<file path="src/rtl/seed_random_2_data_path_counter.sv">
// seed_random_2_data_path_counter: free-running deck index snapshotted into an encoded card
// on each rising edge of the card request.
module seed_random_2_data_path_counter #(
  parameter int DECK_SIZE = 52,
  parameter int RANKS     = 13
) (
  input  logic       clk_dp_c_i,
  input  logic       rst_dp_c_i,
  input  logic       req_card_state_dp_c_i,
  output logic [7:0] next_card_o
);
  logic [5:0] r_count;
  logic       r_req;
  logic [7:0] r_card;
  logic       w_take;
  logic [1:0] w_suit;
  logic [5:0] w_off;
  logic [3:0] w_rank;
  // Division by RANKS as a compare/subtract chain over the four suits
  always_comb begin
    w_suit = (r_count >= 6'(3*RANKS)) ? 2'd3 :
             (r_count >= 6'(2*RANKS)) ? 2'd2 :
             (r_count >= 6'(RANKS))   ? 2'd1 : 2'd0;
    w_off  = (r_count >= 6'(3*RANKS)) ? 6'(3*RANKS) :
             (r_count >= 6'(2*RANKS)) ? 6'(2*RANKS) :
             (r_count >= 6'(RANKS))   ? 6'(RANKS)   : 6'd0;
    w_rank = 4'(r_count - w_off + 6'd1);
    w_take = req_card_state_dp_c_i & ~r_req;
  end
  always_ff @(posedge clk_dp_c_i or negedge rst_dp_c_i) begin
    if (!rst_dp_c_i) begin
      r_count <= '0;
      r_req   <= 1'b0;
      r_card  <= 8'h00;
    end else begin
      r_count <= (r_count == 6'(DECK_SIZE-1)) ? 6'd0 : r_count + 6'd1;
      r_req   <= req_card_state_dp_c_i;
      r_card  <= w_take ? {2'b00, w_suit, w_rank} : r_card;
    end
  end
  assign next_card_o = r_card;
endmodule

</file>
<file path="config.mk">
export PLATFORM = ihp-sg13g2
export DESIGN_NAME = seed_random_2_data_path_counter
export DESIGN_NICKNAME = d
export VERILOG_FILES = /design/src/rtl/seed_random_2_data_path_counter.sv
export SDC_FILE = /design/constraint.sdc
export NUM_CORES = 1
export LEC_CHECK = 0
export BUFFER_PORTS_ARGS = -buffer_cell sg13g2_buf_4
export CAP_MARGIN = 20
export CORE_AREA = 18 18 81 84
export DETAILED_ROUTE_END_ITERATION = 12
export DIE_AREA = 0 0 99 102
export PLACE_DENSITY = 0.67
export SLEW_MARGIN = 20
export SYNTH_ARGS = -nofsm -noshare
export SYNTH_HDL_FRONTEND = slang
export SYNTH_SLANG_ARGS = --single-unit
</file>
<file path="constraint.sdc">
create_clock -name clk_dp_c_i -period 1.6 [get_ports clk_dp_c_i]
set_clock_uncertainty 0.05 [all_clocks]
set_input_delay 0 -clock clk_dp_c_i [delete_from_list [all_inputs] [get_ports clk_dp_c_i]]
set_output_delay 0 -clock clk_dp_c_i [all_outputs]
set_load 0.02 [all_outputs]
</file>
<file path="ihp-sg13g2_excerpts/config.mk">
# Excerpt of ihp-sg13g2/config.mk
# A value set with ?= is a default, which the design's own settings replace.
export DONT_USE_CELLS += \
sg13g2_lgcp_1 \
sg13g2_sighold \
sg13g2_slgcp_1 \
sg13g2_dfrbp_2
export IO_PLACER_V ?= Metal2
export IO_PLACER_H ?= Metal3
export MIN_ROUTING_LAYER    ?= Metal2
export MAX_ROUTING_LAYER    ?= Metal5
</file>
<file path="ihp-sg13g2_excerpts/tech.lef">
# Excerpt of ihp-sg13g2/lef/sg13g2_tech.lef
LAYER Metal2
  TYPE ROUTING ;
  DIRECTION VERTICAL ;
  PITCH 0.48 ;
  WIDTH 0.20 ;
END Metal2
LAYER Metal3
  TYPE ROUTING ;
  DIRECTION HORIZONTAL ;
  PITCH 0.42 ;
  WIDTH 0.20 ;
END Metal3
LAYER Metal4
  TYPE ROUTING ;
  DIRECTION VERTICAL ;
  PITCH 0.48 ;
  WIDTH 0.20 ;
END Metal4
LAYER Metal5
  TYPE ROUTING ;
  DIRECTION HORIZONTAL ;
  PITCH 0.42 ;
  WIDTH 0.20 ;
END Metal5
# Excerpt of ihp-sg13g2/lef/sg13g2_stdcell.lef
SITE CoreSite
  CLASS CORE ;
  SIZE 0.48 BY 3.78 ;
END CoreSite
</file>
<file path="ihp-sg13g2_excerpts/setRC.tcl">
# Excerpt of ihp-sg13g2/setRC.tcl
# kohm/um and pF/um, for estimates until the routed wires are extracted.
set_layer_rc -layer Metal2 -resistance 2.53519E-03 -capacitance 1.69121E-04
set_layer_rc -layer Metal3 -resistance 1.54329E-03 -capacitance 1.82832E-04
set_layer_rc -layer Metal4 -resistance 6.31424E-04 -capacitance 1.66454E-04
set_layer_rc -layer Metal5 -resistance 6.84051E-04 -capacitance 8.57431E-05
set_wire_rc -signal -resistance 2.07259E-03 -capacitance 1.73072E-04
set_wire_rc -clock -resistance 2.48603E-03 -capacitance 1.44812E-04
</file>
<file path="ihp-sg13g2_excerpts/cells.lib">
/* An excerpt, not the whole library; the values are those that the flow read. It holds, for a
   selection of cell families, the type with the most instances after synthesis. It also covers part
   of the worst setup path after layout. Delay tables are given for some arcs of that path, cut to
   the rows and columns near its slews and loads. Of an arc's conditions, only those that set its
   delay on the path are kept. The other tables are samples, cut to their first index points. Other
   cells, attributes and tables are omitted. */
/* ihp-sg13g2/lib/sg13g2_stdcell_typ_1p20V_25C.lib */
library (sg13g2_stdcell_typ_1p20V_25C) {
  delay_model : table_lookup;
  capacitive_load_unit (1,pf);
  leakage_power_unit : "1pW";
  time_unit : "1ns";
  voltage_unit : "1V";
  nom_temperature : 25;
  nom_voltage : 1.2;
  operating_conditions (sg13g2_stdcell_typ_1p20V_25C) {
    process : 1;
    temperature : 25;
    voltage : 1.2;
  }
  lu_table_template (TIMING_DELAY_7x7ds1) {
    variable_1 : input_net_transition;
    variable_2 : total_output_net_capacitance;
  }
  power_lut_template (passive_POWER_7x1ds1) {
    variable_1 : input_transition_time;
  }
  cell (sg13g2_a21oi_1) {
    area : 9.072;
    pin (Y) {
      direction : "output";
      function : "!((A1*A2)+B1)";
      timing () {
        related_pin : "A2";
        timing_sense : negative_unate;
        timing_type : combinational;
        cell_fall (TIMING_DELAY_7x7ds1) {
          index_1 ("0.0186, 0.0966, 0.174");
          index_2 ("0.001, 0.0234");
          values ( \
            "0.0437264, 0.138243", \
            "0.0725252, 0.175583", \
            "0.0914559, 0.207923" \
          );
        }
      }
    }
    pin (A1) {
      direction : "input";
      capacitance : 0.00301392;
    }
    pin (A2) {
      direction : "input";
      capacitance : 0.00304949;
    }
    pin (B1) {
      direction : "input";
      capacitance : 0.00287829;
    }
  }
  cell (sg13g2_a22oi_1) {
    area : 10.8486;
    pin (Y) {
      direction : "output";
      function : "!((A1*A2)+(B1*B2))";
      timing () {
        related_pin : "B1";
        timing_sense : negative_unate;
        timing_type : combinational;
        when : "(A1 * !A2)";
        cell_rise (TIMING_DELAY_7x7ds1) {
          index_1 ("0.0186, 0.0966");
          index_2 ("0.001, 0.0234");
          values ( \
            "0.0570122, 0.189285", \
            "0.0875936, 0.225227" \
          );
        }
      }
      timing () {
        related_pin : "B2";
        timing_sense : negative_unate;
        timing_type : combinational;
        when : "(A1 * !A2)";
        cell_rise (TIMING_DELAY_7x7ds1) {
          index_1 ("0.0186, 0.0966");
          index_2 ("0.001, 0.0234, 0.039");
          values ( \
            "0.0488768, 0.181292, 0.271338", \
            "0.0767183, 0.216653, 0.307048" \
          );
        }
      }
    }
    pin (A1) {
      direction : "input";
      capacitance : 0.00310361;
    }
    pin (A2) {
      direction : "input";
      capacitance : 0.00309569;
    }
    pin (B1) {
      direction : "input";
      capacitance : 0.00303787;
    }
    pin (B2) {
      direction : "input";
      capacitance : 0.00301539;
    }
  }
  cell (sg13g2_buf_1) {
    area : 7.2576;
    pin (X) {
      direction : "output";
      function : "A";
      timing () {
        related_pin : "A";
        timing_sense : positive_unate;
        timing_type : combinational;
        cell_rise (TIMING_DELAY_7x7ds1) {
          index_1 ("0.0966, 0.174, 0.3294");
          index_2 ("0.001, 0.0234, 0.039");
          values ( \
            "0.0829743, 0.149228, 0.192875", \
            "0.103788, 0.170779, 0.214343", \
            "0.132908, 0.202704, 0.246186" \
          );
        }
      }
    }
    pin (A) {
      direction : "input";
      capacitance : 0.00226339;
    }
  }
  cell (sg13g2_dfrbpq_1) {
    area : 48.9888;
    cell_leakage_power : 510.516;
    pin (Q) {
      direction : "output";
      function : "IQ";
      timing () {
        related_pin : "CLK";
        timing_sense : non_unate;
        timing_type : rising_edge;
        cell_rise (TIMING_DELAY_7x7ds1) {
          index_1 ("0.0186, 0.0966");
          index_2 ("0.0234, 0.039");
          values ( \
            "0.221556, 0.264872", \
            "0.259702, 0.303134" \
          );
        }
      }
    }
    pin (CLK) {
      direction : "input";
      capacitance : 0.00276968;
      internal_power () {
        rise_power (passive_POWER_7x1ds1) {
          index_1 ("0.0186, 0.0966");
          values ( \
            "0.0110468, 0.0106605" \
          );
        }
      }
    }
    pin (D) {
      direction : "input";
      capacitance : 0.00141962;
    }
    pin (RESET_B) {
      direction : "input";
      capacitance : 0.00508666;
    }
    ff (IQ,IQN) {
      clear : "RESET_B'";
      clocked_on : "CLK";
      next_state : "D";
    }
  }
  cell (sg13g2_mux2_1) {
    area : 18.144;
    pin (X) {
      direction : "output";
      function : "(!S*A0)+(S*A1)";
      timing () {
        related_pin : "S";
        timing_sense : negative_unate;
        timing_type : combinational;
        when : "(A0 * !A1)";
        cell_fall (TIMING_DELAY_7x7ds1) {
          index_1 ("0.0186, 0.0966");
          index_2 ("0.001, 0.0234, 0.039");
          values ( \
            "0.138607, 0.204684, 0.240811", \
            "0.171992, 0.237997, 0.274246" \
          );
        }
      }
    }
    pin (A0) {
      direction : "input";
      capacitance : 0.00278055;
    }
    pin (A1) {
      direction : "input";
      capacitance : 0.00288461;
    }
    pin (S) {
      direction : "input";
      capacitance : 0.00505031;
    }
  }
  cell (sg13g2_nand2_1) {
    area : 7.2576;
    cell_leakage_power : 81.2456;
    pin (Y) {
      direction : "output";
      function : "!(A*B)";
    }
    pin (A) {
      direction : "input";
      capacitance : 0.00288593;
    }
    pin (B) {
      direction : "input";
      capacitance : 0.00297812;
    }
  }
  cell (sg13g2_o21ai_1) {
    area : 9.072;
    cell_leakage_power : 126.64;
    pin (Y) {
      direction : "output";
      function : "!((A1+A2)*B1)";
    }
    pin (A1) {
      direction : "input";
      capacitance : 0.00337155;
    }
    pin (A2) {
      direction : "input";
      capacitance : 0.0033406;
    }
    pin (B1) {
      direction : "input";
      capacitance : 0.00320963;
    }
  }
}
</file>
* Yosys cells after proc, flatten, opt, wreduce, memory -nomap -nowiden *
Index checks and enable logic that the tools add are counted.

operators by class
  add/sub/neg operators = 3
  magnitude comparators = 3
  multiplexer cells = 7
  equal/unequal tests = 1
  bitwise operators = 2

operator list
  cell                 count
  $mux 4               3
  $add 6x1->6 const B  1
  $eq 6x6->1 const B   1
  $ge 6x4->1 const B   1
  $ge 6x5->1 const B   1
  $ge 6x6->1 const B   1
  $mux 6               1
  $add 4x1->4 const B  1
  $mux 2               2
  $sub 4x4->4          1
  $and 1x1->1          1
  $mux 1               1
  $not 1->1            1

storage, ports and cells
  flip-flop bits (word level) = 13
  input bits = 3
  word-level logic and storage cells = 19
  output and inout bits = 8

* Depth between registers and ports, before layout *
  word-level depth = 6
  mapped depth = 7
  depth with buffers taken out = 5

* Worst setup path after synthesis *
No wires, ideal clock.

  kind = register to register
  from = reg r_count[3]
  to = reg r_card[1] (netlist: next_card_o[1])
  library setup time = 0.128 ns
  arrival = 0.727 ns
  path slack = 0.695 ns
  cell stages (with the launch flop) = 7
  buffers on the path = 1
  cells stage by stage = dfrbpq_1 -> buf_16 -> nor2_1 -> mux2_1 -> nor3_1 -> a21o_1 -> a22oi_1

between the ends
  word-level cells in the longest chain between the ends = 6

ends and longest elaborated chain
  element                   RTL line  text
  start: declaration        12        logic [5:0] r_count;
  start signal: assignment  36        r_count <= (r_count == 6'(DECK_SIZE-1)) ? 6'd0 : r_count + 6'd1;
  $ge 6x4->1                26        (r_count >= 6'(RANKS)) ? 6'(RANKS) : 6'd0;
  $mux 4                    26
  $mux 4                    25        (r_count >= 6'(2*RANKS)) ? 6'(2*RANKS) :
  $mux 4 *                  24        w_off = (r_count >= 6'(3*RANKS)) ? 6'(3*RANKS) :
  $sub 4x4->4 *             27        w_rank = 4'(r_count - w_off + 6'd1);
  $add 4x1->4 *             27
  end signal: assignment    38        r_card <= w_take ? {2'b00, w_suit, w_rank} : r_card;
  end: declaration          14        logic [7:0] r_card;

Mark *: on every way between the ends. The rest lies on a longest branch, timed or not.
A chain may end at the register's enable or synchronous reset.

* Final worst setup path *
  from = reg r_count[2]
  to = reg r_card[2] (netlist: next_card_o[2])

between the ends
  word-level cells in the longest chain between the ends = 6

ends and longest elaborated chain
  element        RTL line
  $ge 6x4->1     26
  $mux 4         26
  $mux 4         25
  $mux 4         24
  $sub 4x4->4 *  27
  $add 4x1->4 *  27

Marked as above.

* Use of the excerpt's cells after synthesis *
instances and area
  cell type         count  area (µm²)
  o21ai_1           19     172.4
  dfrbpq_1          13     636.9
  nand2_1           12     87.1
  a21oi_1           9      81.6
  a22oi_1           8      86.8
  mux2_1            4      72.6
  buf_1             2      14.5
  other types (20)  63     702.2
  all cells         130    1,854.0

* Cell delays on the worst setup path of the routed design *
With extracted wires. A load is pins plus wire; the timer also models wire resistance, so a delay can differ from the table's value at that load.

launch
  kind = register to register
  clock arrival at the launching flip-flop = 0.1768 ns

arc by arc
  cell type  pins      transitions   wire delay to the input (ns)  input transition (ns)  load capacitance (pF)  cell delay (ns)  output arrival (ns)
  dfrbpq_1   CLK to Q  rise to rise  0.0000                        0.0786                 0.0291                 0.2665           0.4433
  buf_1      A to X    rise to rise  0.0004                        0.1236                 0.0297                 0.1739           0.6176
  buf_1      A to X    rise to rise  0.0005                        0.1270                 0.0148                 0.1320           0.7501
  mux2_1     S to X    rise to fall  0.0001                        0.0698                 0.0054                 0.1734           0.9236
  a22oi_1    B1 to Y   fall to rise  0.0001                        0.0422                 0.0041                 0.0850           1.0087
  a21oi_1    A2 to Y   rise to fall  0.0000                        0.0766                 0.0043                 0.0802           1.0889
  a22oi_1    B2 to Y   fall to rise  0.0000                        0.0628                 0.0041                 0.0838           1.1727

at the end point
  arrival = 1.1728 ns
  data required time = 1.6020 ns
  path slack = 0.4293 ns

==> results.yml <==
cells_and_area:
  final_common_cell: "o21ai_1"
  drive_gt1_frac: 0.08844
  antenna_cells: 0
  final_core_util: 0.4724
  fin_nets: 151
  synthToLayoutAreaGrowth_pct: 2.152
  nFillCells: 250
  layout_common_cells: "o21ai_1 (19), buf_1 (15), dfrbpq_1 (13), nand2_1 (12), inv_1 (10)"
  fin_cells: 147
setup_path:
  cp-start-kind: "flop"
  cp.required_ps: 1600
  worstReg2RegStart: "r_count[2]$_DFF_PN0_"
  r2r_setup_slack_ps: 430
  cp.arrival_ps: 1170
  crit_fanout: 7
  end_kind: "flop"
  r2r_cells: 6
  path_delay_family: "buffers and inverters"
  critPathSlowestCell: "dfrbpq_1"
  crit_buf_inv: 2
  path_class: "reg -> reg"
  critical_path.cell_chain: "buf_1, buf_1, mux2_1, a22oi_1, a21oi_1, a22oi_1"
  r2r-end: "next_card_o[2]$_DFFE_PN0P_"
  slowest_delay_ps: 270
status:
  status: "finished, final reports clean"
sta:
  worst_slack_ps: 429.3
  setup_viol: 0
  hold_violations: 0
  drv_fanout: 0
  relSlewSlack: 0.9074
  fmax_mhz: 854.2
  min_period_ps: 1171
  tns_ps: 0
  slew_viol_final: 0
  rsz0062_at_grt: "false"
  period_share: 0.7317
  tightestPinTransition_ps: 232.1
pwr:
  switchingPower_uw: 98.91
  internal_power_uw: 498.1
  combPwrFrac: 0.083
  power_frac_seq: 0.735
  power_leakage_nw: 139.7
  power_density_nw_per_um2: 315.2
  ir_drop_uv: 1630
  switching_share: 0.1656
  pwr-share-clk: 0.182
drt:
  drtIter0Drc: 78
  wire_per_inst_um: 21.19
  vias_per_cell: 6.327
  first_pass_iters: 4
  route.detailed.drc: 0
  via_count: 930
  antenna_left: 0
  drt_wl_total_um: 3115
yosys:
  netlist_area_um2: 1854
  ys_warn_count: 1
  synth_seq_area_share: 0.3435
  synth_ff_type: "dfrbpq_1"
  post_synth_num_cell_types: 27
  avgSynthCellArea_um2: 14.26
  synthTopCellsByArea: "dfrbpq_1 (34%), o21ai_1 (9.3%), buf_8 (8.9%)"
  netlist.area_leader.share: 0.3435
  synth_area_leader_cell: "dfrbpq_1"
  synth_seq_cells: 13
  synth_cells: 130
clock_tree:
  cts_sinks: 13
  clk_path_buf_depth: 2
  cts_htree_levels: 1
  clock_latency_ps: 180
  clk_pin_slew_worst_paths_ps: 80
  cts_tree: "done"
  cts_inserted_buffers: 3
  clockRootBuffer: "buf_2"
global_route:
  grt_overflow: 0
  grt_pass1_wl_um: 5716
  grt_max_degree: 9
  grtUsageTotal: 0.04975
  antenna_found_initial: 0
  grt_pass1_vias: 979
job:
  cap_violations: 0
place:
  pre_cts_slack_ps: 466.1
  dpl.hpwl_um: 2461
  routabilityCongestion: 0.5098
  dp.cells: 141
  portBuffers: 8
floorplanning:
  start_util: 0.4624
  die_w_um: 99
  coreArea_um2: 4010
  nWellTaps: 0
  die_h_um: 102
  rows: 17
  ios: 11
  dieArea_um2: 10100
worst_hold_path:
  min_delay_path_depth: 2
  min_from: "req_card_state_dp_c_i"
  hold_path_class: "in -> reg"
  whs_endpoint: "r_req$_DFF_PN0_"
[cell usage after synthesis (2+ instances only)]
| master | instances |
|---|---|
| inv_1 | 9 |
| nand2_1 | 12 |
| nor3_1 | 5 |
| nand3_1 | 6 |
| buf_1 | 2 |
| or2_1 | 2 |
| nand2b_1 | 4 |
| a21oi_1 | 9 |
| dfrbpq_1 | 13 |
| buf_8 | 7 |
| nor2_1 | 9 |
| buf_2 | 2 |
| a21o_1 | 2 |
| a22oi_1 | 8 |
| mux2_1 | 4 |
| nor2b_1 | 6 |
| and2_1 | 2 |
| o21ai_1 | 19 |
[flip-flops by register name, summed over array words and instances, names as in the netlist]
name / cells
next_card_o: 6
r_count: 6
r_req: 1
[layer usage]
metal   vias up  routed length, um  global-route usage
Metal2      419               1656              0.1335
Metal1      479                  -                   -
Metal3       32               1334             0.07172
Metal4        0                123                   0
Metal5        -                  0                   0
[how the worst max path moves through the flow]
stage | startpoint | endpoint | slack, ps | cells past startpoint
2_1_floorplan | r_count[3]$_DFF_PN0_ | next_card_o[1]$_DFFE_PN0P_ | 690 | 6
3_3_place_gp | r_count[2]$_DFF_PN0_ | next_card_o[2]$_DFFE_PN0P_ | 480 | 7
3_5_place_dp | r_count[2]$_DFF_PN0_ | next_card_o[2]$_DFFE_PN0P_ | 470 | 6
4_1_cts | r_count[2]$_DFF_PN0_ | next_card_o[2]$_DFFE_PN0P_ | 430 | 6
5_1_grt | r_count[5]$_DFF_PN0_ | next_card_o[2]$_DFFE_PN0P_ | 330 | 6
6_report | r_count[2]$_DFF_PN0_ | next_card_o[2]$_DFFE_PN0P_ | 430 | 6
[power groups by stage]
stage / combinational (mW) / sequential [mW] / clock, mW
4_1_cts: 0.0504 / 0.439 / 0.113
3_5_place_dp: 0.0473 / 0.447 / 0
5_1_grt: 0.0552 / 0.439 / 0.125
6_report: 0.0496 / 0.439 / 0.109
2_1_floorplan: 0.0139 / 0.454 / 0
3_3_place_gp: 0.0473 / 0.447 / 0
[per-stage QoR]
step / power (mW) / hold slack [ps] / instance area (um2)
2_1_floorplan: 0.4680 / -17.77 / 1862
3_3_place_gp: 0.4939 / 48.20 / 1829
3_5_place_dp: 0.4946 / 49.34 / 1829
4_1_cts: 0.6025 / 231.6 / 1894
5_1_grt: 0.6192 / 234.9 / 1894
6_report: 0.5971 / 248.0 / 1894
[logic make-up after synthesis]
family                    Yosys count  share of synthesized area
and+or+nand+nor                    49                     0.2270
AOI/OAI and AO/OA                  39                     0.2053
buffers and inverters              22                     0.1654
DFF                                13                     0.3435
muxes                               4                    0.03915
xor gates and xnor gates            2                    0.01566
other                               1                   0.003915
[timing repair]
| action | CTS | global route |
|---|---|---|
| hold buffers | 2 | 0 |
| hold endpoints to repair | 6 | 0 |
| gates resized for setup | 0 | 0 |
| setup buffers | 0 | 0 |
[layout make-up]
class	instances	area (um2)	area share
sequential	13	636.9	0.3362
tie	2	14.52	0.007663
clock inverter	1	5.443	0.002874
inverter	9	48.99	0.02586
clock buffer	3	27.22	0.01437
multi-input combinational	94	903.6	0.4770
timing repair buffer	25	257.6	0.1360
Power figures use the tool's default switching activity.
